--- src/rtl/wb_reg_slave_pkg.sv ---
// Shared types and sizing helpers for the Wishbone register slave.
package wb_reg_slave_pkg;

    typedef enum logic [1:0] {
        StIdle = 2'd0,
        StWait = 2'd1,
        StAck  = 2'd2
    } state_e;

    localparam int unsigned WAIT_CNT_W  = 3;
    localparam int unsigned WRITE_CNT_W = 16;

    function automatic int unsigned idx_width(input int unsigned count);
        return (count > 1) ? $clog2(count) : 1;
    endfunction

endpackage

--- src/rtl/wb_reg_array.sv ---
// Register file with async-low clear, one write port, one registered read port
// and a per-entry written mask.
module wb_reg_array
    import wb_reg_slave_pkg::*;
#(
    parameter int unsigned DATA_WIDTH = 32,
    parameter int unsigned DATA_COUNT = 16,
    parameter int unsigned IDX_W      = idx_width(DATA_COUNT)
) (
    input  logic                  clk_i,
    input  logic                  rst_ni,
    input  logic                  wr_en_i,
    input  logic [IDX_W-1:0]      wr_idx_i,
    input  logic [DATA_WIDTH-1:0] wr_data_i,
    input  logic                  rd_en_i,
    input  logic                  rd_hit_i,
    input  logic [IDX_W-1:0]      rd_idx_i,
    output logic [DATA_WIDTH-1:0] rd_data_o,
    output logic [DATA_COUNT-1:0] written_o
);

    logic [DATA_WIDTH-1:0] mem_q [DATA_COUNT];
    logic [DATA_COUNT-1:0] written_q;
    logic [DATA_WIDTH-1:0] rd_data_q;

    always_ff @(posedge clk_i or negedge rst_ni) begin
        if (!rst_ni) begin
            for (int i = 0; i < int'(DATA_COUNT); i++) begin
                mem_q[i] <= '0;
            end
            written_q <= '0;
        end else if (wr_en_i) begin
            mem_q[wr_idx_i]     <= wr_data_i;
            written_q[wr_idx_i] <= 1'b1;
        end
    end

    // Out-of-range reads still complete, returning zero.
    always_ff @(posedge clk_i or negedge rst_ni) begin
        if (!rst_ni) begin
            rd_data_q <= '0;
        end else if (rd_en_i) begin
            rd_data_q <= rd_hit_i ? mem_q[rd_idx_i] : '0;
        end
    end

    assign rd_data_o = rd_data_q;
    assign written_o = written_q;

endmodule

--- src/rtl/wb_reg_slave.sv ---
// Wishbone classic slave fronting a register array, with programmable wait
// states and write-progress reporting.
module wb_reg_slave
    import wb_reg_slave_pkg::*;
#(
    parameter int unsigned           ADDR_WIDTH   = 32,
    parameter logic [ADDR_WIDTH-1:0] BASE_ADDRESS = '0,
    parameter int unsigned           DATA_WIDTH   = 32,
    parameter int unsigned           DATA_COUNT   = 16,
    parameter int unsigned           WAIT_STATES  = 1
) (
    input  logic                   clk,
    input  logic                   rst,
    input  logic                   cyc_i,
    input  logic                   stb_i,
    input  logic                   we_i,
    input  logic [ADDR_WIDTH-1:0]  adr_i,
    input  logic [DATA_WIDTH-1:0]  dat_i,
    output logic                   ack_o,
    output logic [DATA_WIDTH-1:0]  dat_o,
    output logic [WRITE_CNT_W-1:0] write_count,
    output logic                   all_written
);

    localparam int unsigned           IDX_W     = idx_width(DATA_COUNT);
    localparam logic [ADDR_WIDTH-1:0] COUNT_A   = ADDR_WIDTH'(DATA_COUNT);
    localparam logic [WAIT_CNT_W-1:0] WAIT_LOAD =
        (WAIT_STATES > 0) ? WAIT_CNT_W'(WAIT_STATES - 1) : '0;

    state_e                 state_q, state_d;
    logic [WAIT_CNT_W-1:0]  wait_cnt_q, wait_cnt_d;
    logic                   req_we_q, req_hit_q;
    logic [IDX_W-1:0]       req_idx_q;
    logic [DATA_WIDTH-1:0]  req_dat_q;
    logic [WRITE_CNT_W-1:0] write_count_q;
    logic                   all_written_q;

    logic [ADDR_WIDTH-1:0]  idx_full;
    logic                   in_range;
    logic                   accept;
    logic                   enter_ack;
    logic                   acc_we, acc_hit;
    logic [IDX_W-1:0]       acc_idx;
    logic [DATA_WIDTH-1:0]  acc_dat;
    logic                   wr_en, rd_en;
    logic [DATA_WIDTH-1:0]  rd_data;
    logic [DATA_COUNT-1:0]  written;

    // idx wraps for addresses below the base; the >= test rejects those.
    assign idx_full = adr_i - BASE_ADDRESS;
    assign in_range = (adr_i >= BASE_ADDRESS) && (idx_full < COUNT_A);
    assign accept   = (state_q == StIdle) && cyc_i && stb_i;

    always_comb begin
        state_d    = state_q;
        wait_cnt_d = wait_cnt_q;
        case (state_q)
            StIdle: begin
                if (cyc_i && stb_i) begin
                    if (WAIT_STATES == 0) begin
                        state_d = StAck;
                    end else begin
                        state_d    = StWait;
                        wait_cnt_d = WAIT_LOAD;
                    end
                end
            end
            StWait: begin
                if (!cyc_i) begin
                    state_d = StIdle;
                end else if (wait_cnt_q == '0) begin
                    state_d = StAck;
                end else begin
                    wait_cnt_d = wait_cnt_q - 1'b1;
                end
            end
            StAck:   state_d = StIdle;
            default: state_d = StIdle;
        endcase
    end

    always_ff @(posedge clk or negedge rst) begin
        if (!rst) begin
            state_q    <= StIdle;
            wait_cnt_q <= '0;
        end else begin
            state_q    <= state_d;
            wait_cnt_q <= wait_cnt_d;
        end
    end

    always_ff @(posedge clk or negedge rst) begin
        if (!rst) begin
            req_we_q  <= 1'b0;
            req_hit_q <= 1'b0;
            req_idx_q <= '0;
            req_dat_q <= '0;
        end else if (accept) begin
            req_we_q  <= we_i;
            req_hit_q <= in_range;
            req_idx_q <= idx_full[IDX_W-1:0];
            req_dat_q <= dat_i;
        end
    end

    // With zero wait states the access happens on the accepting edge, before
    // the request registers are loaded, so use the live bus instead.
    always_comb begin
        acc_we  = req_we_q;
        acc_hit = req_hit_q;
        acc_idx = req_idx_q;
        acc_dat = req_dat_q;
        if (state_q == StIdle) begin
            acc_we  = we_i;
            acc_hit = in_range;
            acc_idx = idx_full[IDX_W-1:0];
            acc_dat = dat_i;
        end
    end

    assign enter_ack = (state_d == StAck) && (state_q != StAck);
    assign wr_en     = enter_ack && acc_we && acc_hit;
    assign rd_en     = enter_ack && !acc_we;

    wb_reg_array #(
        .DATA_WIDTH (DATA_WIDTH),
        .DATA_COUNT (DATA_COUNT),
        .IDX_W      (IDX_W)
    ) u_array (
        .clk_i     (clk),
        .rst_ni    (rst),
        .wr_en_i   (wr_en),
        .wr_idx_i  (acc_idx),
        .wr_data_i (acc_dat),
        .rd_en_i   (rd_en),
        .rd_hit_i  (acc_hit),
        .rd_idx_i  (acc_idx),
        .rd_data_o (rd_data),
        .written_o (written)
    );

    always_ff @(posedge clk or negedge rst) begin
        if (!rst) begin
            write_count_q <= '0;
            all_written_q <= 1'b0;
        end else begin
            if (wr_en && (write_count_q != '1)) begin
                write_count_q <= write_count_q + 1'b1;
            end
            all_written_q <= all_written_q | (&written);
        end
    end

    assign ack_o       = (state_q == StAck);
    assign dat_o       = rd_data;
    assign write_count = write_count_q;
    assign all_written = all_written_q;

endmodule

--- config.mk ---
export PLATFORM = ihp-sg13g2
export DESIGN_NAME = wb_reg_slave
export DESIGN_NICKNAME = d
export VERILOG_FILES = /design/src/rtl/wb_reg_slave_pkg.sv /design/src/rtl/wb_reg_array.sv /design/src/rtl/wb_reg_slave.sv
export SDC_FILE = /design/constraint.sdc
export NUM_CORES = 1
export LEC_CHECK = 0
export ABC_AREA = 1
export BUFFER_PORTS_ARGS = -buffer_cell sg13g2_buf_4
export CAP_MARGIN = 20
export CORE_MARGIN = 20
export CORE_UTILIZATION = 66
export CTS_BUF_LIST = sg13g2_buf_8
export DETAILED_ROUTE_END_ITERATION = 7
export PLACE_DENSITY = 0.85
export SYNTH_ARGS = -nofsm -noshare
export SYNTH_HDL_FRONTEND = slang
export SYNTH_SLANG_ARGS = --single-unit
--- constraint.sdc ---
create_clock -name clk -period 2.8 [get_ports clk]
set_input_delay 0.56 -clock clk [delete_from_list [all_inputs] [get_ports clk]]
set_output_delay 0.56 -clock clk [all_outputs]
set_load 0.02 [all_outputs]
--- ihp-sg13g2_excerpts/config.mk ---
# Excerpt of ihp-sg13g2/config.mk
# A value set with ?= is a default, which the design's own settings replace.
export DONT_USE_CELLS += \
sg13g2_lgcp_1 \
sg13g2_sighold \
sg13g2_slgcp_1 \
sg13g2_dfrbp_2
export IO_PLACER_V ?= Metal2
export IO_PLACER_H ?= Metal3
export CORE_MARGIN ?= 17.5
export PLACE_DENSITY ?= 0.65
export MIN_ROUTING_LAYER    ?= Metal2
export MAX_ROUTING_LAYER    ?= Metal5
--- ihp-sg13g2_excerpts/tech.lef ---
# Excerpt of ihp-sg13g2/lef/sg13g2_tech.lef
LAYER Metal1
  TYPE ROUTING ;
  DIRECTION HORIZONTAL ;
  PITCH 0.42 ;
  WIDTH 0.16 ;
END Metal1
LAYER Metal2
  TYPE ROUTING ;
  DIRECTION VERTICAL ;
  PITCH 0.48 ;
  WIDTH 0.20 ;
END Metal2
LAYER Metal3
  TYPE ROUTING ;
  DIRECTION HORIZONTAL ;
  PITCH 0.42 ;
  WIDTH 0.20 ;
END Metal3
LAYER Metal4
  TYPE ROUTING ;
  DIRECTION VERTICAL ;
  PITCH 0.48 ;
  WIDTH 0.20 ;
END Metal4
LAYER Metal5
  TYPE ROUTING ;
  DIRECTION HORIZONTAL ;
  PITCH 0.42 ;
  WIDTH 0.20 ;
END Metal5
# Excerpt of ihp-sg13g2/lef/sg13g2_stdcell.lef
SITE CoreSite
  CLASS CORE ;
  SIZE 0.48 BY 3.78 ;
END CoreSite
--- ihp-sg13g2_excerpts/setRC.tcl ---
# Excerpt of ihp-sg13g2/setRC.tcl
# Resistance in kohm and capacitance in pF, per um of wire. Final timing uses extracted values instead.
set_layer_rc -layer Metal2 -resistance 2.53519E-03 -capacitance 1.69121E-04
set_layer_rc -layer Metal3 -resistance 1.54329E-03 -capacitance 1.82832E-04
set_layer_rc -layer Metal4 -resistance 6.31424E-04 -capacitance 1.66454E-04
set_layer_rc -layer Metal5 -resistance 6.84051E-04 -capacitance 8.57431E-05
set_wire_rc -signal -resistance 2.07259E-03 -capacitance 1.73072E-04
set_wire_rc -clock -resistance 2.48603E-03 -capacitance 1.44812E-04
--- ihp-sg13g2_excerpts/cells.lib ---
/* Parts of the Liberty data used for synthesis and timing (excerpt, values as in the source).
   Cells: for some kinds of gate, the type with the most total area after synthesis (run 1). Some
   cells of the worst setup path after synthesis (run 1) are included. Delay tables are given for
   some arcs of that path. Further tables are examples, with their first few index points only.
   Everything else is left out. */
/* ihp-sg13g2/lib/sg13g2_stdcell_typ_1p20V_25C.lib */
library (sg13g2_stdcell_typ_1p20V_25C) {
  delay_model : table_lookup;
  capacitive_load_unit (1,pf);
  leakage_power_unit : "1pW";
  time_unit : "1ns";
  voltage_unit : "1V";
  nom_temperature : 25;
  nom_voltage : 1.2;
  operating_conditions (sg13g2_stdcell_typ_1p20V_25C) {
    process : 1;
    temperature : 25;
    voltage : 1.2;
  }
  lu_table_template (TIMING_DELAY_7x7ds1) {
    variable_1 : input_net_transition;
    variable_2 : total_output_net_capacitance;
  }
  power_lut_template (passive_POWER_7x1ds1) {
    variable_1 : input_transition_time;
  }
  cell (sg13g2_buf_16) {
    area : 45.36;
    pin (X) {
      direction : "output";
      function : "A";
      timing () {
        related_pin : "A";
        timing_sense : positive_unate;
        timing_type : combinational;
        cell_rise (TIMING_DELAY_7x7ds1) {
          index_1 ("0.0186, 0.0966, 0.174, 0.3294, 0.6408, 1.263, 2.5074");
          index_2 ("0.001, 0.3744, 0.624, 1.0368, 1.728, 2.88, 4.8");
          values ( \
            "0.0559696, 0.129942, 0.174003, 0.246122, 0.366899, 0.567565, 0.901839", \
            "0.09361, 0.168776, 0.212744, 0.284899, 0.405533, 0.606663, 0.940961", \
            "0.118026, 0.195208, 0.238981, 0.311206, 0.431669, 0.632459, 0.966917", \
            "0.153532, 0.234971, 0.278392, 0.350112, 0.470125, 0.670778, 1.00496", \
            "0.20233, 0.294003, 0.336776, 0.408536, 0.527923, 0.72739, 1.06152", \
            "0.267844, 0.375442, 0.419163, 0.490642, 0.60992, 0.808407, 1.14129", \
            "0.357741, 0.487835, 0.534002, 0.609052, 0.728364, 0.926306, 1.25873" \
          );
        }
      }
    }
    pin (A) {
      direction : "input";
      capacitance : 0.0170499;
    }
  }
  cell (sg13g2_dfrbpq_1) {
    area : 48.9888;
    cell_leakage_power : 510.516;
    pin (Q) {
      direction : "output";
      function : "IQ";
    }
    pin (CLK) {
      direction : "input";
      capacitance : 0.00276968;
      internal_power () {
        rise_power (passive_POWER_7x1ds1) {
          index_1 ("0.0186, 0.0966, 0.174");
          values ( \
            "0.0110468, 0.0106605, 0.0106869" \
          );
        }
      }
    }
    pin (D) {
      direction : "input";
      capacitance : 0.00141962;
    }
    pin (RESET_B) {
      direction : "input";
      capacitance : 0.00508666;
    }
    ff (IQ,IQN) {
      clear : "RESET_B'";
      clocked_on : "CLK";
      next_state : "D";
    }
  }
  cell (sg13g2_nand2_1) {
    area : 7.2576;
    cell_leakage_power : 81.2456;
    pin (Y) {
      direction : "output";
      function : "!(A*B)";
    }
    pin (A) {
      direction : "input";
      capacitance : 0.00288593;
    }
    pin (B) {
      direction : "input";
      capacitance : 0.00297812;
    }
  }
  cell (sg13g2_nand2_2) {
    area : 10.8864;
    pin (Y) {
      direction : "output";
      function : "!(A*B)";
      timing () {
        related_pin : "A";
        timing_sense : negative_unate;
        timing_type : combinational;
        cell_fall (TIMING_DELAY_7x7ds1) {
          index_1 ("0.0186, 0.0966, 0.174, 0.3294, 0.6408, 1.263, 2.5074");
          index_2 ("0.001, 0.0468, 0.078, 0.1296, 0.216, 0.36, 0.6");
          values ( \
            "0.027759, 0.128487, 0.194985, 0.3049, 0.488909, 0.795165, 1.30555", \
            "0.0486642, 0.169885, 0.237191, 0.347275, 0.531201, 0.837848, 1.34838", \
            "0.0604594, 0.205843, 0.277278, 0.388975, 0.572965, 0.879277, 1.39052", \
            "0.0763355, 0.262417, 0.345925, 0.467489, 0.655471, 0.962134, 1.4726", \
            "0.099341, 0.346731, 0.452737, 0.598365, 0.809961, 1.12933, 1.64114", \
            "0.131764, 0.467953, 0.607116, 0.796369, 1.05556, 1.42464, 1.97195", \
            "0.178595, 0.631576, 0.82412, 1.07624, 1.41814, 1.88283, 2.53313" \
          );
        }
      }
    }
    pin (A) {
      direction : "input";
      capacitance : 0.00559162;
    }
    pin (B) {
      direction : "input";
      capacitance : 0.00571313;
    }
  }
  cell (sg13g2_o21ai_1) {
    area : 9.072;
    cell_leakage_power : 126.64;
    pin (Y) {
      direction : "output";
      function : "!((A1+A2)*B1)";
    }
    pin (A1) {
      direction : "input";
      capacitance : 0.00337155;
    }
    pin (A2) {
      direction : "input";
      capacitance : 0.0033406;
    }
    pin (B1) {
      direction : "input";
      capacitance : 0.00320963;
    }
  }
}
======== Word level (Yosys, flattened, before mapping) ========
Index checks and enable logic that the tools add are counted.
storage, ports and cells
  register bits after elaboration ......... 620
  input bits .............................. 69
  output and inout bits ................... 50
  word-level logic and storage cells ...... 81
operators by class
  $add $sub $neg .......................... 2
  order comparisons ....................... 5
  equal/unequal tests ..................... 8
  muxes and demuxes ....................... 21
  bitwise gates (word level) .............. 3
  reduce and logical (&&, ||, !) cells .... 16
operators by type and width
  kind                                                         count
  bitwise mux 512 bit                                          1
  two-way mux 32 bit                                           5
  binary-select mux 32 bit (select 4 bit)                      1
  demux 32 bit (select 4 bit)                                  1
  less-than comparator 32 x 5 -> 1 bit, second input constant  1
  adder 16 x 1 -> 16 bit, second input constant                1
  != test 16 bit, second input constant                        1
  bitwise OR 16 bit                                            1
  AND reduction 16 bit                                         1
  logical AND 1 bit                                            10
  two-way mux 3 bit                                            3
  != test 2 bit, second input constant                         4
  two-way mux 2 bit                                            3
  one-hot mux 3 bit (2 select lines)                           1
  >= comparator 5 bit, second input constant                   1
  less-than comparator 4 x 5 -> 1 bit, second input constant   1
  less-than comparator 5 x 1 -> 1 bit, second input constant   1
  NOT 4 -> 5 bit                                               1
  demux 1 bit (select 4 bit)                                   1
  == test 2 bit, second input constant                         2
  >= comparator 4 x 1 -> 1 bit, second input constant          1
  two-way mux 4 bit                                            1
  one-hot mux 2 bit (2 select lines)                           1
  AND reduction 4 bit                                          1
  8 further kinds                                              10

======== Logic depth before layout (Yosys ltp) ========
Gate-level depths: netlist (run 1).
  word-level depth ........................ 9
  depth in mapped cells ................... 15
  depth with buffers taken out ............ 11

======== By module ========
From an unflattened synthesis (run 1), not the netlist that was laid out.
unflattened totals
  cell total of the unflattened synthesis .. 3809
  area, all modules ....................... 58864.5 um^2
by module, submodules not included
  module        times used  cells an instance  area each (um^2)
  wb_reg_array  1           3404               53049.4
  wb_reg_slave  1           405                5815.1

======== Least setup slack after synthesis (run 1) ========
OpenSTA, ideal clock, no wires.
  kind .................................... register to register
  start ................................... reg write_count_q[0] (netlist: write_count[0])
  end ..................................... reg write_count_q[5] (netlist: write_count[5])
  library setup time ...................... 0.119 ns
  arrival ................................. 1.580 ns
  required time ........................... 2.681 ns
  slack ................................... 1.101 ns
  stages on the path, launching flop included .. 16
  clock period less this slack ............ 1.699 ns
  cells stage by stage .................... dfrbpq_1 buf_8 nand2_2 nor3_2 nand4_1 buf_4 nor3_2 nand3_1 buf_4 nor3_2 nand3_1 buf_4 nand2_2 buf_16 nand2_2 nand2_2
on the way
  cells in the longest elaborated chain, start to end .. 2
ends and longest elaborated chain
  item                                                                            line                 RTL
  from (decl)                                                                     wb_reg_slave.sv:35   logic [WRITE_CNT_W-1:0] write_count_q;
  from (signal assigned)                                                          wb_reg_slave.sv:148  write_count_q <= write_count_q + 1'b1;
  parallel branches: the longest is 2 deep, another holds adder 16 x 1 -> 16 bit  --
Several ways; the timed one is not identified.
A chain may end at the register's enable or synchronous reset.

======== Worst setup path in the final report (run 1) ========
  start ................................... reg state_q[0]
  end ..................................... reg u_array.mem_q[302] (netlist name)
on the way
  cells in the longest elaborated chain, start to end .. 8
ends and longest elaborated chain
  item                                                                                                     line                                     RTL
  from (decl)                                                                                              wb_reg_slave.sv:30                       state_e state_q, state_d;
  from (signal assigned)                                                                                   wb_reg_slave.sv:84                       state_q <= StIdle;
  from (signal assigned)                                                                                   wb_reg_slave.sv:87                       state_q <= state_d;
  logical NOT 2 bit                                                                                        wb_reg_slave.sv:57, wb_reg_slave.sv:113
  two-way mux 4 bit                                                                                        wb_reg_slave.sv:113                      if (state_q == StIdle) begin
  NOT 4 -> 5 bit (not written as such)                                                                     wb_reg_array.sv:33                       mem_q[wr_idx_i] <= wr_data_i;
  >= comparator 5 bit (not written as such) / less-than comparator 5 x 1 -> 1 bit (equally long branches)  wb_reg_array.sv:33
  logical AND 1 bit (not written as such)                                                                  wb_reg_array.sv:33
  two-way mux 32 bit (not written as such)                                                                 wb_reg_array.sv:33
  demux 32 bit (select 4 bit)                                                                              wb_reg_array.sv:33
  bitwise mux 512 bit                                                                                      wb_reg_array.sv:33
  to (signal, indexed assignment)                                                                          wb_reg_array.sv:33
  to (decl)                                                                                                wb_reg_array.sv:22                       logic [DATA_WIDTH-1:0] mem_q [DATA_COUNT];
Several ways; a longest one is shown, not always the timed one.

======== The excerpt's cells in the synthesized netlist (run 1) ========
instances and area
  library cell                   count  area of all instances (um^2)
  dfrbpq_1                       620    30373.1
  nand2_1                        771    5595.6
  o21ai_1                        582    5279.9
  nand2_2                        22     239.5
  buf_16                         1      45.4
  types not in the excerpt (20)  901    8252.5
  all cells                      2897   49785.9

======== Cell delays on the worst setup path before layout (run 1) ========
OpenSTA, ideal clock, no wires.
launch
  kind .................................... register to register
  launch clock arrival .................... 0.0000 ns
arc by arc
  library cell  pins      edge in and out  slew at the input (ns)  output load (pF)  arc delay (ns)  output arrival (ns)
  dfrbpq_1      CLK to Q  rise to rise     0.0000                  0.0287            0.2272          0.2272
  buf_8         A to X    rise to rise     0.1244                  0.0172            0.1090          0.3362
  nand2_2       B to Y    rise to fall     0.0272                  0.0136            0.0640          0.4002
  nor3_2        C to Y    fall to rise     0.0728                  0.0170            0.1364          0.5366
  nand4_1       A to Y    rise to fall     0.1467                  0.0036            0.1175          0.6541
  buf_4         A to X    fall to fall     0.0962                  0.0136            0.1086          0.7626
  nor3_2        C to Y    fall to rise     0.0281                  0.0141            0.1087          0.8713
  nand3_1       A to Y    rise to fall     0.1257                  0.0036            0.0931          0.9644
  buf_4         A to X    fall to fall     0.0720                  0.0156            0.0983          1.0627
  nor3_2        C to Y    fall to rise     0.0287                  0.0118            0.0982          1.1609
  nand3_1       A to Y    rise to fall     0.1112                  0.0036            0.0897          1.2506
  buf_4         A to X    fall to fall     0.0696                  0.0204            0.1005          1.3511
  nand2_2       A to Y    fall to rise     0.0321                  0.0290            0.0668          1.4179
  buf_16        A to X    rise to rise     0.0744                  0.0568            0.0941          1.5120
  nand2_2       A to Y    rise to fall     0.0304                  0.0055            0.0411          1.5531
  nand2_2       A to Y    fall to rise     0.0437                  0.0014            0.0271          1.5802
at the end point
  arrival ................................. 1.5802 ns
  required time ........................... 2.6813 ns
  slack ................................... 1.1012 ns

==> results_tabular.tex, run 1 <==
\begin{tabular}{lr}
\hline
Metric & Value \\
\hline
\multicolumn{2}{l}{\textbf{Setup path}} \\
\quad Worst EP required & 3.00 ns \\
\quad CP Capture Type & register \\
\quad Reg2Reg Depth & 9 \\
\quad Type of origin of the critical path & register \\
\quad Startpoint of the most critical register-to-register path & state\_q[0] \\
\quad Worst setup path startpoint & state\_q[0] \\
\quad Worst setup path category & reg -> reg \\
\quad Worst endpoint data arrival time & 2.76 ns \\
\quad Critical-path maximum fanout & 8 \\
\multicolumn{2}{l}{\textbf{Routing}} \\
\quad Wire length on Metal4 & 8958 µm \\
\quad Metal3 wire len & 45090 µm \\
\quad Iteration-0 DRC count of the detailed router & 1772 \\
\quad WL Metal2 & 51000 µm \\
\quad Length of the first detailed-routing pass in iterations & 5 \\
\quad Average detailed-routed wire length per instance & 31.64 µm \\
\quad Drt via density & 7.164 \\
\quad Count of antenna-violating nets left after detailed routing & 0 \\
\quad Via count & 23841 \\
\quad Total Wirelength & 105300 µm \\
\quad \# DRC & 0 \\
\quad Highest metal layer used by the detailed router & Metal5 \\
\multicolumn{2}{l}{\textbf{Worst hold path}} \\
\quad Path category of the worst min-delay check & reg -> reg \\
\quad Min-delay src & wait\_cnt\_q[2] \\
\quad Hold-critical path depth & 2 \\
\multicolumn{2}{l}{\textbf{Clock network}} \\
\quad Buffer cell driving the clock tree root & sg13g2\_buf\_8 \\
\quad Clock transition at the register clock pins on the worst setup and hold paths after CTS & 0.03 ns \\
\quad Cts hold-fix bufs & 0 \\
\quad Clock tree from TritonCTS & done \\
\quad Clock H-tree levels & 4 \\
\quad Total clock buffers created by CTS & 95 \\
\quad Post-CTS Setup Bufs & 0 \\
\quad Count of clock tree sinks & 620 \\
\quad Number of buffers on the longest clock path & 3 \\
\quad Post-CTS sizing & 0 \\
\quad Worst-skew pair later-pin latency & 0.35 ns \\
\multicolumn{2}{l}{\textbf{Global route}} \\
\quad Via count of the first global-routing pass & 23160 \\
\quad Number of antenna violations at the first check in global routing & 0 \\
\quad Total routing resource utilization after global routing & 0.1366 \\
\quad Largest net degree at the start of global routing & 17 \\
\quad Global route overflow & 0 \\
\quad Wire length of the first global-routing pass & 163100 µm \\
\multicolumn{2}{l}{\textbf{Floorplan}} \\
\quad Die boundary height & 314.7 µm \\
\quad Initial standard-cell utilization of the core & 0.6770 \\
\quad Number of core rows & 71 \\
\quad IO Pins & 119 \\
\quad Die Width & 314.7 µm \\
\quad Floorplan core area & 73560 µm² \\
\quad Well-Tap Cells & 0 \\
\quad Die footprint & 99030 µm² \\
\multicolumn{2}{l}{\textbf{Placement}} \\
\quad Half-perimeter wire length after detailed placement & 78990 µm \\
\quad Setup Slack @ Placement & 0.3181 ns \\
\quad I/O Buffers & 118 \\
\quad Number of cells in the design after placement & 3229 \\
\quad Final Wtd Congestion & 0.4902 \\
\multicolumn{2}{l}{\textbf{Finish}} \\
\quad Count of placed standard cells in the final layout, fillers left out & 3328 \\
\quad Layout filler cell count & 2990 \\
\quad Register cell area after layout & 30370 µm² \\
\quad Area growth from synthesis to layout & 10.83\% \\
\quad Area of the multi-input gates & 16220 µm² \\
\quad Antenna fix cells & 0 \\
\quad Number of nets at the end of the flow & 3395 \\
\quad Share of layout cells above drive strength 1 & 0.08984 \\
\multicolumn{2}{l}{\textbf{STA}} \\
\quad Post-route setup TNS & 0 ns \\
\quad Number of pins exceeding their max-slew limit in the final report & 0 \\
\quad Worst slew slack as a fraction of its limit & 0.7529 \\
\quad Min setup slack post-route & 0.2436 ns \\
\quad Final setup skew & 0.009338 ns \\
\quad Tightest Pin Transition & 0.6197 ns \\
\quad Number of hold-slack violations in the final timing report & 0 \\
\quad Final setup viols & 0 \\
\quad Final worst path period share & 0.9130 \\
\quad Setup repair after global routing missed its margin & false \\
\quad Period minus WS final & 2.556 ns \\
\quad Number of max-fanout violations in the final report & 1 \\
\quad Fmax & 0.3912 GHz \\
\multicolumn{2}{l}{\textbf{Yosys}} \\
\quad Top post-synthesis cells by area & sg13g2\_dfrbpq\_1 61\%, sg13g2\_nand2\_1 11\%, sg13g2\_o21ai\_1 11\% \\
\quad YS warnings & 1 \\
\quad Leading area contributor after synthesis & sg13g2\_dfrbpq\_1 \\
\quad Post-Syn Area per Cell & 17.19 µm² \\
\quad Cell Area, Synth & 49800 µm² \\
\quad Distinct cell type count of the synthesized netlist & 25 \\
\quad Post-synthesis sequential element count & 620 \\
\quad Total nets after synthesis & 2966 \\
\quad Portion of the post-synthesis area used by sequential elements & 0.6101 \\
\quad Yosys top cell area share & 0.6101 \\
\quad Post-synthesis cell count & 2897 \\
\multicolumn{2}{l}{\textbf{Status}} \\
\quad Outcome & finished with violations \\
\quad Violations in the final reports & max-fanout violations \\
\multicolumn{2}{l}{\textbf{Pwr}} \\
\quad Leak pwr & 1514 nW \\
\quad Worst supply voltage drop on vdd & 0.007115 V \\
\quad Power Dens Cells & 435.3 nW/µm² \\
\multicolumn{2}{l}{\textbf{Job}} \\
\quad Number of violations of the max-capacitance limit & 0 \\
\hline
\end{tabular}
layout by cell type (no fill, tap or decap), drive strengths merged:
master	instances
a21oi	41
nor2	50
nor2b	12
xor2	3
nand4	3
a21o	2
nand3b	1
a22oi	320
nor3	5
xnor2	4
buf	736
nand3	36
o21ai	582
nor4	11
mux2	4
nand2b	2
dfrbpq	620
nand2	793
inv	103
metrics by stage:
stage | instance area [µm²] | hold WS (ns) | power (mW) | utilization
floorplan | 49800 | 0.2465 | 17.61 | -
global placement | 52870 | 0.2558 | 19.09 | 0.7188
detailed placement | 52870 | 0.2624 | 19.33 | 0.7188
CTS | 55190 | 0.2720 | 23.93 | 0.7503
global route | 55190 | 0.2846 | 24.79 | 0.7503
finish | 55190 | 0.2755 | 24.02 | 0.7503
critical path, cell delays in order (launching register included):
cell and delay [ns]:
sg13g2_dfrbpq_1 0.19, sg13g2_nor2_1 0.17, sg13g2_buf_1 0.20, sg13g2_a21oi_1 0.15
sg13g2_nor2_1 0.45, sg13g2_buf_1 0.24, sg13g2_nand3_1 0.41, sg13g2_buf_2 0.28
sg13g2_buf_1 0.19, sg13g2_o21ai_1 0.15
final timing paths:
kind,endpoint,slack [ns]
worst max register to register,u_array.mem_q[302],0.24
min in group asynchronous,u_array.mem_q[115],0.63
worst max-delay path,u_array.mem_q[302],0.24
max in group asynchronous,u_array.mem_q[365],1.38
worst min register to register,wait_cnt_q[2],0.28
worst min-delay path,wait_cnt_q[2],0.28
registers in the layout, indices dropped and copies added, names as in the netlist:
signal             cells
state_q                2
req_idx_q              4
u_array.rd_data_o     32
u_array.written_o     16
u_array.mem_q        512
write_count           16
req_hit_q              1
wait_cnt_q             3
req_dat_q             32
all_written            1
req_we_q               1
routing by layer:
| layer | track usage | vias up |
|---|---|---|
| Metal5 | 0.0004155 | - |
| Metal4 | 0.01279 | 27 |
| Metal3 | 0.2089 | 1221 |
| Metal2 | 0.3388 | 11372 |
| Metal1 | - | 11221 |
power breakdown:
group	switching [mW]	internal, mW
registers	0.739	14.7
logic	2.54	1.35
clock network	2.12	2.58
cell usage after synthesis (all sizes together):
| master | number |
|---|---|
| xor2 | 3 |
| buf | 306 |
| o21ai | 582 |
| nor2 | 50 |
| a22oi | 320 |
| nand2b | 2 |
| nand3b | 1 |
| mux2 | 4 |
| nand4 | 3 |
| a21oi | 41 |
| inv | 102 |
| nor2b | 12 |
| a21o | 2 |
| nand3 | 36 |
| nand2 | 793 |
| nor3 | 5 |
| dfrbpq | 620 |
| nor4 | 11 |
| xnor2 | 4 |
final cells by class:
class / count / share of cell area
clock buffers: 98 / 0.04188
clock inverters: 1 / 0.00009863
inverters: 102 / 0.01006
multi-input cells: 1869 / 0.2939
flip-flops and latches: 620 / 0.5503
repair buffers: 638 / 0.1038
cells by family (layout without fill, tap and decap cells):
group | count (synthesis) | after routing | synth area share
AO/OA/AOI/OAI | 945 | 945 | 0.1838
AND/OR/NAND/NOR | 913 | 913 | 0.1383
flip-flops | 620 | 620 | 0.6101
buffers and inverters | 408 | 839 | 0.06440
XOR/XNOR | 7 | 7 | 0.002041
multiplexers | 4 | 4 | 0.001458
Power figures use the tool's default switching activity.
==> inputs of run 2 (changes only) <==
CORE_UTILIZATION = 67   (was 66)
SYNTH_HIERARCHICAL = 1   (was not set)
==> run 2 against run 1 <==
Against the previous run: the run still ends with max-fanout violations unresolved; via count up 12%; hold slack better by 0.0089 ns; critical path depth up 4; fmax up 3.8%; sequential share of layout area down 6.3 points; utilization down 2.7 points; power down 12%.
==> results_tabular.tex, run 2 <==
\begin{tabular}{lr}
\hline
Metric & Value \\
\hline
\multicolumn{2}{l}{\textbf{Status}} \\
\quad Outcome & finished with violations (unchanged) \\
\quad Violations in the final reports & max-fanout violations (unchanged) \\
\multicolumn{2}{l}{\textbf{STA}} \\
\quad Number of max-fanout violations in the final report & 1 (unchanged) \\
\quad Number of pins exceeding their max-slew limit in the final report & 0 (unchanged) \\
\quad Period minus WS final & 2.463 ns (was 2.556 ns) \\
\quad Final setup skew & 0.02409 ns (was 0.009338 ns) \\
\quad Post-route setup TNS & 0 ns (unchanged) \\
\quad Number of hold-slack violations in the final timing report & 0 (unchanged) \\
\quad Setup repair after global routing missed its margin & false (unchanged) \\
\quad Fmax & 0.4060 GHz (was 0.3912 GHz) \\
\quad Worst slew slack as a fraction of its limit & 0.7878 (was 0.7529) \\
\quad Min setup slack post-route & 0.3372 ns (was 0.2436 ns) \\
\quad Final worst path period share & 0.8796 (was 0.9130) \\
\quad Final setup viols & 0 (unchanged) \\
\quad Tightest Pin Transition & 0.5320 ns (was 0.6197 ns) \\
\multicolumn{2}{l}{\textbf{Yosys}} \\
\quad Yosys top cell area share & 0.5160 (was 0.6101) \\
\quad Distinct cell type count of the synthesized netlist & 33 (was 25) \\
\quad Post-synthesis sequential element count & 620 (unchanged) \\
\quad Most instantiated cells after synthesis & 774 x sg13g2\_nand2\_1, 620 x sg13g2\_dfrbpq\_1, 492 x sg13g2\_o21ai\_1 (was 771 x sg13g2\_nand2\_1, 620 x sg13g2\_dfrbpq\_1, 582 x sg13g2\_o21ai\_1) \\
\quad Portion of the post-synthesis area used by sequential elements & 0.5160 (was 0.6101) \\
\quad Post-synthesis cell count & 3809 (was 2897) \\
\quad Total nets after synthesis & 3878 (was 2966) \\
\quad Top post-synthesis cells by area & sg13g2\_dfrbpq\_1 52\%, sg13g2\_nand2\_1 9.5\%, sg13g2\_o21ai\_1 7.6\% (was sg13g2\_dfrbpq\_1 61\%, sg13g2\_nand2\_1 11\%, sg13g2\_o21ai\_1 11\%) \\
\quad YS warnings & 4 (was 1) \\
\quad Cell Area, Synth & 58860 µm² (was 49800 µm²) \\
\quad Leading area contributor after synthesis & sg13g2\_dfrbpq\_1 (unchanged) \\
\quad Post-Syn Area per Cell & 15.45 µm² (was 17.19 µm²) \\
\quad Most used flip-flop cell after synthesis & sg13g2\_dfrbpq\_1 (unchanged) \\
\quad Library cell with the highest instance count after synthesis & sg13g2\_nand2\_1 (unchanged) \\
\multicolumn{2}{l}{\textbf{Clock network}} \\
\quad Post-CTS Setup Bufs & 0 (unchanged) \\
\quad Buffer cell driving the clock tree root & sg13g2\_buf\_8 (unchanged) \\
\quad Worst-skew pair later-pin latency & 0.39 ns (was 0.35 ns) \\
\quad Count of clock tree sinks & 620 (unchanged) \\
\quad Clock transition at the register clock pins on the worst setup and hold paths after CTS & 0.03 ns (about the same) \\
\quad Cts hold-fix bufs & 0 (unchanged) \\
\quad Number of buffers on the longest clock path & 3 (unchanged) \\
\quad Clock H-tree levels & 4 (unchanged) \\
\quad Total clock buffers created by CTS & 95 (unchanged) \\
\quad Post-CTS sizing & 0 (unchanged) \\
\quad Clock tree from TritonCTS & done (unchanged) \\
\multicolumn{2}{l}{\textbf{Routing}} \\
\quad \# DRC & 0 (unchanged) \\
\quad Drt via density & 6.285 (was 7.164) \\
\quad Total Wirelength & 115000 µm (was 105300 µm) \\
\quad Via count & 26794 (was 23841) \\
\quad Iteration-0 DRC count of the detailed router & 1812 (was 1772) \\
\quad Average detailed-routed wire length per instance & 26.97 µm (was 31.64 µm) \\
\quad Count of antenna-violating nets left after detailed routing & 0 (unchanged) \\
\quad Length of the first detailed-routing pass in iterations & 4 (was 5) \\
\multicolumn{2}{l}{\textbf{Pwr}} \\
\quad Overall power after layout & 21.09 mW (was 24.02 mW) \\
\quad Worst supply voltage drop on vdd & 0.01278 V (was 0.007115 V) \\
\quad Power Dens Cells & 338.3 nW/µm² (was 435.3 nW/µm²) \\
\quad Leak pwr & 1881 nW (was 1514 nW) \\
\multicolumn{2}{l}{\textbf{Setup path}} \\
\quad Worst-case register-to-register setup slack & 0.34 ns (was 0.24 ns) \\
\quad Largest stage delay on the critical path & 0.35 ns (was 0.45 ns) \\
\quad Type of origin of the critical path & register (unchanged) \\
\quad Worst EP required & 3.04 ns (was 3.00 ns) \\
\quad Startpoint of the most critical register-to-register path & state\_q[0] (unchanged) \\
\quad Cells traversed along the worst timing path & nor2\_1 > buf\_1 > nor2\_1 > a21oi\_1 > buf\_8 > inv\_1 > nor2\_2 > inv\_1 > nor2\_2 > buf\_4 > buf\_1 > nand2\_1 > o21ai\_1 (was nor2\_1 > buf\_1 > a21oi\_1 > nor2\_1 > buf\_1 > nand3\_1 > buf\_2 > buf\_1 > o21ai\_1) \\
\quad CP Capture Type & register (unchanged) \\
\quad Worst endpoint data arrival time & 2.71 ns (was 2.76 ns) \\
\quad Cell type of the slowest stage on the worst timing path & sg13g2\_nor2\_1 (unchanged) \\
\quad Reg2Reg Depth & 13 (was 9) \\
\quad Worst setup path category & reg -> reg (unchanged) \\
\quad Critical-path maximum fanout & 8 (unchanged) \\
\quad Worst r2r dst & u\_array/mem\_q[322] (was u\_array.mem\_q[302]) \\
\quad Worst setup path startpoint & state\_q[0] (unchanged) \\
\multicolumn{2}{l}{\textbf{Floorplan}} \\
\quad Floorplan core area & 86200 µm² (was 73560 µm²) \\
\quad Die footprint & 113200 µm² (was 99030 µm²) \\
\quad Die boundary height & 336.4 µm (was 314.7 µm) \\
\quad Die Width & 336.4 µm (was 314.7 µm) \\
\quad IO Pins & 119 (unchanged) \\
\quad Initial standard-cell utilization of the core & 0.6829 (was 0.6770) \\
\quad Well-Tap Cells & 0 (unchanged) \\
\quad Number of core rows & 77 (was 71) \\
\multicolumn{2}{l}{\textbf{Finish}} \\
\quad Flip-flop count of the largest register, all copies and words added & 512 (unchanged) \\
\quad Count of placed standard cells in the final layout, fillers left out & 4263 (was 3328) \\
\quad Share of layout cells above drive strength 1 & 0.1393 (was 0.08984) \\
\quad Commonest non-fill, non-tap cell in the layout & sg13g2\_nand2\_1 (unchanged) \\
\quad Most frequent cells in the layout & 774 x sg13g2\_nand2\_1, 620 x sg13g2\_dfrbpq\_1, 492 x sg13g2\_o21ai\_1, 452 x sg13g2\_buf\_1, 422 x sg13g2\_inv\_1 (was 771 x sg13g2\_nand2\_1, 620 x sg13g2\_dfrbpq\_1, 582 x sg13g2\_o21ai\_1, 462 x sg13g2\_buf\_1, 320 x sg13g2\_a22oi\_1) \\
\quad Area growth from synthesis to layout & 5.921\% (was 10.83\%) \\
\quad Number of nets at the end of the flow & 4331 (was 3395) \\
\quad Antenna fix cells & 0 (unchanged) \\
\quad Largest register by flop count & u\_array/mem\_q (was u\_array.mem\_q) \\
\quad Final instance area & 62350 µm² (was 55190 µm²) \\
\multicolumn{2}{l}{\textbf{Placement}} \\
\quad Final Wtd Congestion & 0.4704 (was 0.4902) \\
\quad I/O Buffers & 118 (unchanged) \\
\quad Half-perimeter wire length after detailed placement & 87850 µm (was 78990 µm) \\
\quad Number of cells in the design after placement & 4165 (was 3229) \\
\quad Placed cell area & 60050 µm² (was 52870 µm²) \\
\quad Setup Slack @ Placement & 0.3200 ns (was 0.3181 ns) \\
\multicolumn{2}{l}{\textbf{Global route}} \\
\quad Number of antenna violations at the first check in global routing & 0 (unchanged) \\
\quad Global route overflow & 0 (unchanged) \\
\quad Via count of the first global-routing pass & 26162 (was 23160) \\
\quad Total routing resource utilization after global routing & 0.1320 (was 0.1366) \\
\quad Wire length of the first global-routing pass & 178900 µm (was 163100 µm) \\
\quad Largest net degree at the start of global routing & 17 (unchanged) \\
\multicolumn{2}{l}{\textbf{Worst hold path}} \\
\quad Hold-critical path depth & 1 (was 2) \\
\quad Min-delay src & u\_array/written\_o[11] (was wait\_cnt\_q[2]) \\
\quad Hold endpoint & u\_array/written\_o[11] (was wait\_cnt\_q[2]) \\
\quad Path category of the worst min-delay check & reg -> reg (unchanged) \\
\multicolumn{2}{l}{\textbf{Job}} \\
\quad Number of violations of the max-capacitance limit & 0 (unchanged) \\
\hline
\end{tabular}
==> run 2: how the worst max path moves through the flow <==
stage	slack, ns	end	cells past startpoint
finish	0.34	u_array/mem_q[322]	13
global route	0.1	u_array/mem_q[149]	10
CTS	0.36	u_array/mem_q[312]	13
detailed placement	0.32	u_array/mem_q[460]	13
global placement	0.46	u_array/rd_data_o[21]	16
floorplan	0.71	u_array/mem_q[400]	13
==> run 2: report_power, final <==
part | total [mW] | switching [mW] | internal (mW)
Combinational | 4.36 | 3.00 | 1.36
Clock | 4.70 | 2.15 | 2.55
Sequential | 12.0 | 0.0820 | 11.9
Total | 21.1 | 5.23 | 15.9
==> run 2: cell families (layout without fill, tap and decap cells) <==
| kind of cell | Yosys count | after routing | synth area share |
|---|---|---|---|
| simple gates | 1764 | 1764 | 0.2532 |
| mux | 1 | 1 | 0.0003082 |
| xor+xnor | 7 | 7 | 0.001726 |
| buf+inv | 734 | 1188 | 0.1225 |
| flops | 620 | 620 | 0.5160 |
| compound gates | 683 | 683 | 0.1063 |
==> run 2: through the flow <==
stage | hold slack [ns] | utilization
after global routing | 0.2780 | 0.7233
final | 0.2844 | 0.7233
after detailed placement | 0.2784 | 0.6966
after CTS | 0.2870 | 0.7233
after floorplan | 0.2630 | -
after global placement | 0.2744 | 0.6966
==> run 2: layer usage <==
layer / wire length [µm] / up-vias / GRT usage
Metal5: 81 / - / 0
Metal4: 7647 / 10 / 0.005748
Metal3: 48070 / 1028 / 0.1993
Metal2: 59160 / 12334 / 0.3374
Metal1: - / 13422 / -
==> run 2: area by class of cell <==
class | count | area, µm²
clock inverter | 1 | 10.89
inverter | 426 | 2341
clock buffer | 97 | 2288
multi-input combinational | 2455 | 21280
fill | 3849 | 23850
timing repair buffer | 664 | 6055
sequential | 620 | 30370
==> run 2: critical path, delay by kind of cell, from the launching register on <==
kind	cells	cell delay, ns
AOI/OAI and AO/OA	2	0.38
buffers and inverters	6	0.95
DFF	1	0.19
and+or+nand+nor	5	0.81
==> inputs of run 3 (changes only) <==
RECOVER_POWER = 25   (was not set)
==> run 3 against run 2 <==
Against the previous run: the flow still finishes with violations (max-fanout violations); wire length about the same; power about the same; hold slack about the same; sequential share of layout area about the same; global-route usage unchanged; clock skew down 0.00088 ns; clock power about the same; critical path type unchanged; critical endpoint unchanged.
==> results_tabular.tex, run 3 (synthesized netlist as in run 2, its figures left out) <==
\begin{tabular}{lr}
\hline
Metric & Value \\
\hline
\multicolumn{2}{l}{\textbf{STA}} \\
\quad Setup repair after global routing missed its margin & false (unchanged) \\
\quad Tightest Pin Transition & 0.5280 ns (was 0.5320 ns) \\
\quad Final setup viols & 0 (unchanged) \\
\quad Min setup slack post-route & 0.3333 ns (was 0.3372 ns) \\
\quad Final setup skew & 0.02321 ns (was 0.02409 ns) \\
\quad Period minus WS final & 2.467 ns (was 2.463 ns) \\
\quad Post-route setup TNS & 0 ns (unchanged) \\
\quad Fmax & 0.4054 GHz (was 0.4060 GHz) \\
\quad Number of max-fanout violations in the final report & 1 (unchanged) \\
\quad Final worst path period share & 0.8810 (was 0.8796) \\
\quad Worst slew slack as a fraction of its limit & 0.7894 (was 0.7878) \\
\quad Number of hold-slack violations in the final timing report & 0 (unchanged) \\
\quad Number of pins exceeding their max-slew limit in the final report & 0 (unchanged) \\
\multicolumn{2}{l}{\textbf{Status}} \\
\quad Outcome & finished with violations (unchanged) \\
\quad Violations in the final reports & max-fanout violations (unchanged) \\
\multicolumn{2}{l}{\textbf{Job}} \\
\quad Number of violations of the max-capacitance limit & 0 (unchanged) \\
\multicolumn{2}{l}{\textbf{Finish}} \\
\quad Area growth from synthesis to layout & 5.856\% (was 5.921\%) \\
\quad Flip-flop count of the largest register, all copies and words added & 512 (unchanged) \\
\quad Antenna fix cells & 0 (unchanged) \\
\quad Area of the multi-input gates & 21280 µm² (unchanged) \\
\quad Register cell area after layout & 30370 µm² (unchanged) \\
\quad Largest register by flop count & u\_array/mem\_q (unchanged) \\
\quad Commonest non-fill, non-tap cell in the layout & sg13g2\_nand2\_1 (unchanged) \\
\quad Layout filler cell count & 3857 (was 3849) \\
\quad Most frequent cells in the layout & 774 x sg13g2\_nand2\_1, 620 x sg13g2\_dfrbpq\_1, 492 x sg13g2\_o21ai\_1, 462 x sg13g2\_buf\_1, 422 x sg13g2\_inv\_1 (was 774 x sg13g2\_nand2\_1, 620 x sg13g2\_dfrbpq\_1, 492 x sg13g2\_o21ai\_1, 452 x sg13g2\_buf\_1, 422 x sg13g2\_inv\_1) \\
\quad Share of layout cells above drive strength 1 & 0.1370 (was 0.1393) \\
\quad Number of nets at the end of the flow & 4331 (unchanged) \\
\multicolumn{2}{l}{\textbf{Global route}} \\
\quad Number of antenna violations at the first check in global routing & 0 (unchanged) \\
\quad Via count of the first global-routing pass & 26162 (unchanged) \\
\quad Wire length of the first global-routing pass & 178900 µm (unchanged) \\
\quad Total routing resource utilization after global routing & 0.1320 (unchanged) \\
\quad Largest net degree at the start of global routing & 17 (unchanged) \\
\quad Global route overflow & 0 (unchanged) \\
\multicolumn{2}{l}{\textbf{Routing}} \\
\quad Length of the first detailed-routing pass in iterations & 5 (was 4) \\
\quad Drt via density & 6.289 (was 6.285) \\
\quad Count of antenna-violating nets left after detailed routing & 0 (unchanged) \\
\quad Via count & 26810 (was 26794) \\
\quad Iteration-0 DRC count of the detailed router & 1830 (was 1812) \\
\quad \# DRC & 0 (unchanged) \\
\quad Average detailed-routed wire length per instance & 26.97 µm (about the same) \\
\quad Total Wirelength & 115000 µm (about the same) \\
\multicolumn{2}{l}{\textbf{Setup path}} \\
\quad Largest stage delay on the critical path & 0.35 ns (about the same) \\
\quad Cell type of the slowest stage on the worst timing path & sg13g2\_nor2\_1 (unchanged) \\
\quad Worst endpoint data arrival time & 2.71 ns (about the same) \\
\quad Worst-case register-to-register setup slack & 0.33 ns (was 0.34 ns) \\
\quad CP Capture Type & register (unchanged) \\
\quad Critical-path maximum fanout & 8 (unchanged) \\
\quad Type of origin of the critical path & register (unchanged) \\
\quad Cells traversed along the worst timing path & nor2\_1 > buf\_1 > nor2\_1 > a21oi\_1 > buf\_8 > inv\_1 > nor2\_2 > inv\_1 > nor2\_2 > buf\_4 > buf\_1 > nand2\_1 > o21ai\_1 (unchanged) \\
\quad Worst EP required & 3.04 ns (about the same) \\
\quad Worst setup path category & reg -> reg (unchanged) \\
\multicolumn{2}{l}{\textbf{Worst hold path}} \\
\quad Path category of the worst min-delay check & reg -> reg (unchanged) \\
\multicolumn{2}{l}{\textbf{Pwr}} \\
\quad Overall power after layout & 21.09 mW (about the same) \\
\quad Leak pwr & 1881 nW (about the same) \\
\quad Power Dens Cells & 338.4 nW/µm² (was 338.3 nW/µm²) \\
\quad Worst supply voltage drop on vdd & 0.01282 V (was 0.01278 V) \\
\multicolumn{2}{l}{\textbf{Placement}} \\
\quad I/O Buffers & 118 (unchanged) \\
\quad Final Wtd Congestion & 0.4704 (unchanged) \\
\quad Setup Slack @ Placement & 0.3200 ns (unchanged) \\
\quad Half-perimeter wire length after detailed placement & 87850 µm (unchanged) \\
\multicolumn{2}{l}{\textbf{Clock network}} \\
\quad Clock H-tree levels & 4 (unchanged) \\
\quad Total clock buffers created by CTS & 95 (unchanged) \\
\quad Number of buffers on the longest clock path & 3 (unchanged) \\
\quad Post-CTS sizing & 0 (unchanged) \\
\quad Clock tree from TritonCTS & done (unchanged) \\
\quad Cts hold-fix bufs & 0 (unchanged) \\
\quad Worst-skew pair later-pin latency & 0.39 ns (about the same) \\
\quad Post-CTS Setup Bufs & 0 (unchanged) \\
\quad Clock transition at the register clock pins on the worst setup and hold paths after CTS & 0.03 ns (about the same) \\
\quad Count of clock tree sinks & 620 (unchanged) \\
\quad Buffer cell driving the clock tree root & sg13g2\_buf\_8 (unchanged) \\
\multicolumn{2}{l}{\textbf{Floorplan}} \\
\quad Floorplan core area & 86200 µm² (unchanged) \\
\quad Number of core rows & 77 (unchanged) \\
\quad Well-Tap Cells & 0 (unchanged) \\
\quad Die Width & 336.4 µm (unchanged) \\
\quad Die footprint & 113200 µm² (unchanged) \\
\quad Initial standard-cell utilization of the core & 0.6829 (unchanged) \\
\quad Die boundary height & 336.4 µm (unchanged) \\
\quad IO Pins & 119 (unchanged) \\
\hline
\end{tabular}
run 3: changes by cell type in the layout (fill, tap and decap cells not counted):
cell	change
sg13g2_buf_4	-1
sg13g2_buf_8	-1
sg13g2_buf_1	+10
sg13g2_buf_2	-8
run 3: cell type report:
type / count / area share
flip-flops and latches: 620 / 0.4874
multi-input cells: 2455 / 0.3416
inverters: 426 / 0.03756
clock buffers: 97 / 0.03672
repair buffers: 664 / 0.09656
clock inverters: 1 / 0.0001747
run 3: power breakdown:
group          internal [mW]  total (mW)  switching, mW
logic                   1.36        4.35           3.00
clock network           2.55        4.70           2.15
registers               11.9        12.0         0.0815
run 3: critical path, delay by kind of cell (launching register included):
kind / cells / cell delay (ns)
buffers and inverters: 6 / 0.95
AND/OR/NAND/NOR: 5 / 0.82
AO/OA/AOI/OAI: 2 / 0.37
flip-flops: 1 / 0.19
run 3: through the flow:
step,hold slack [ns],instances,instance area [µm²],utilization
global placement,0.2744,4165,60050,0.6966
detailed placement,0.2784,4165,60050,0.6966
finish,0.2846,4263,62310,0.7229
CTS,0.2870,4263,62350,0.7233
global route,0.2780,4263,62310,0.7229
floorplan,0.2630,3809,58860,-
run 3: layer usage:
layer   part of all wire  up-vias  GRT usage  wire length [µm]
Metal1                 -    13423          -                 -
Metal2              0.52    12339     0.3374             59550
Metal3              0.42     1044     0.1993             48150
Metal4             0.063        4   0.005748              7262
Metal5           0.00010        -          0                12
run 3: final timing paths:
| path | cells past startpoint | from | end |
|---|---|---|---|
| min reg2reg | 1 | u_array/written_o[11] | u_array/written_o[11] |
| max reg2reg | 13 | state_q[0] | u_array/mem_q[322] |
| min in group asynchronous | 1 | rst | u_array/rd_data_o[20] |
| max | 13 | state_q[0] | u_array/mem_q[322] |
| max in group asynchronous | 5 | rst | u_array/mem_q[192] |
| min | 1 | u_array/written_o[11] | u_array/written_o[11] |
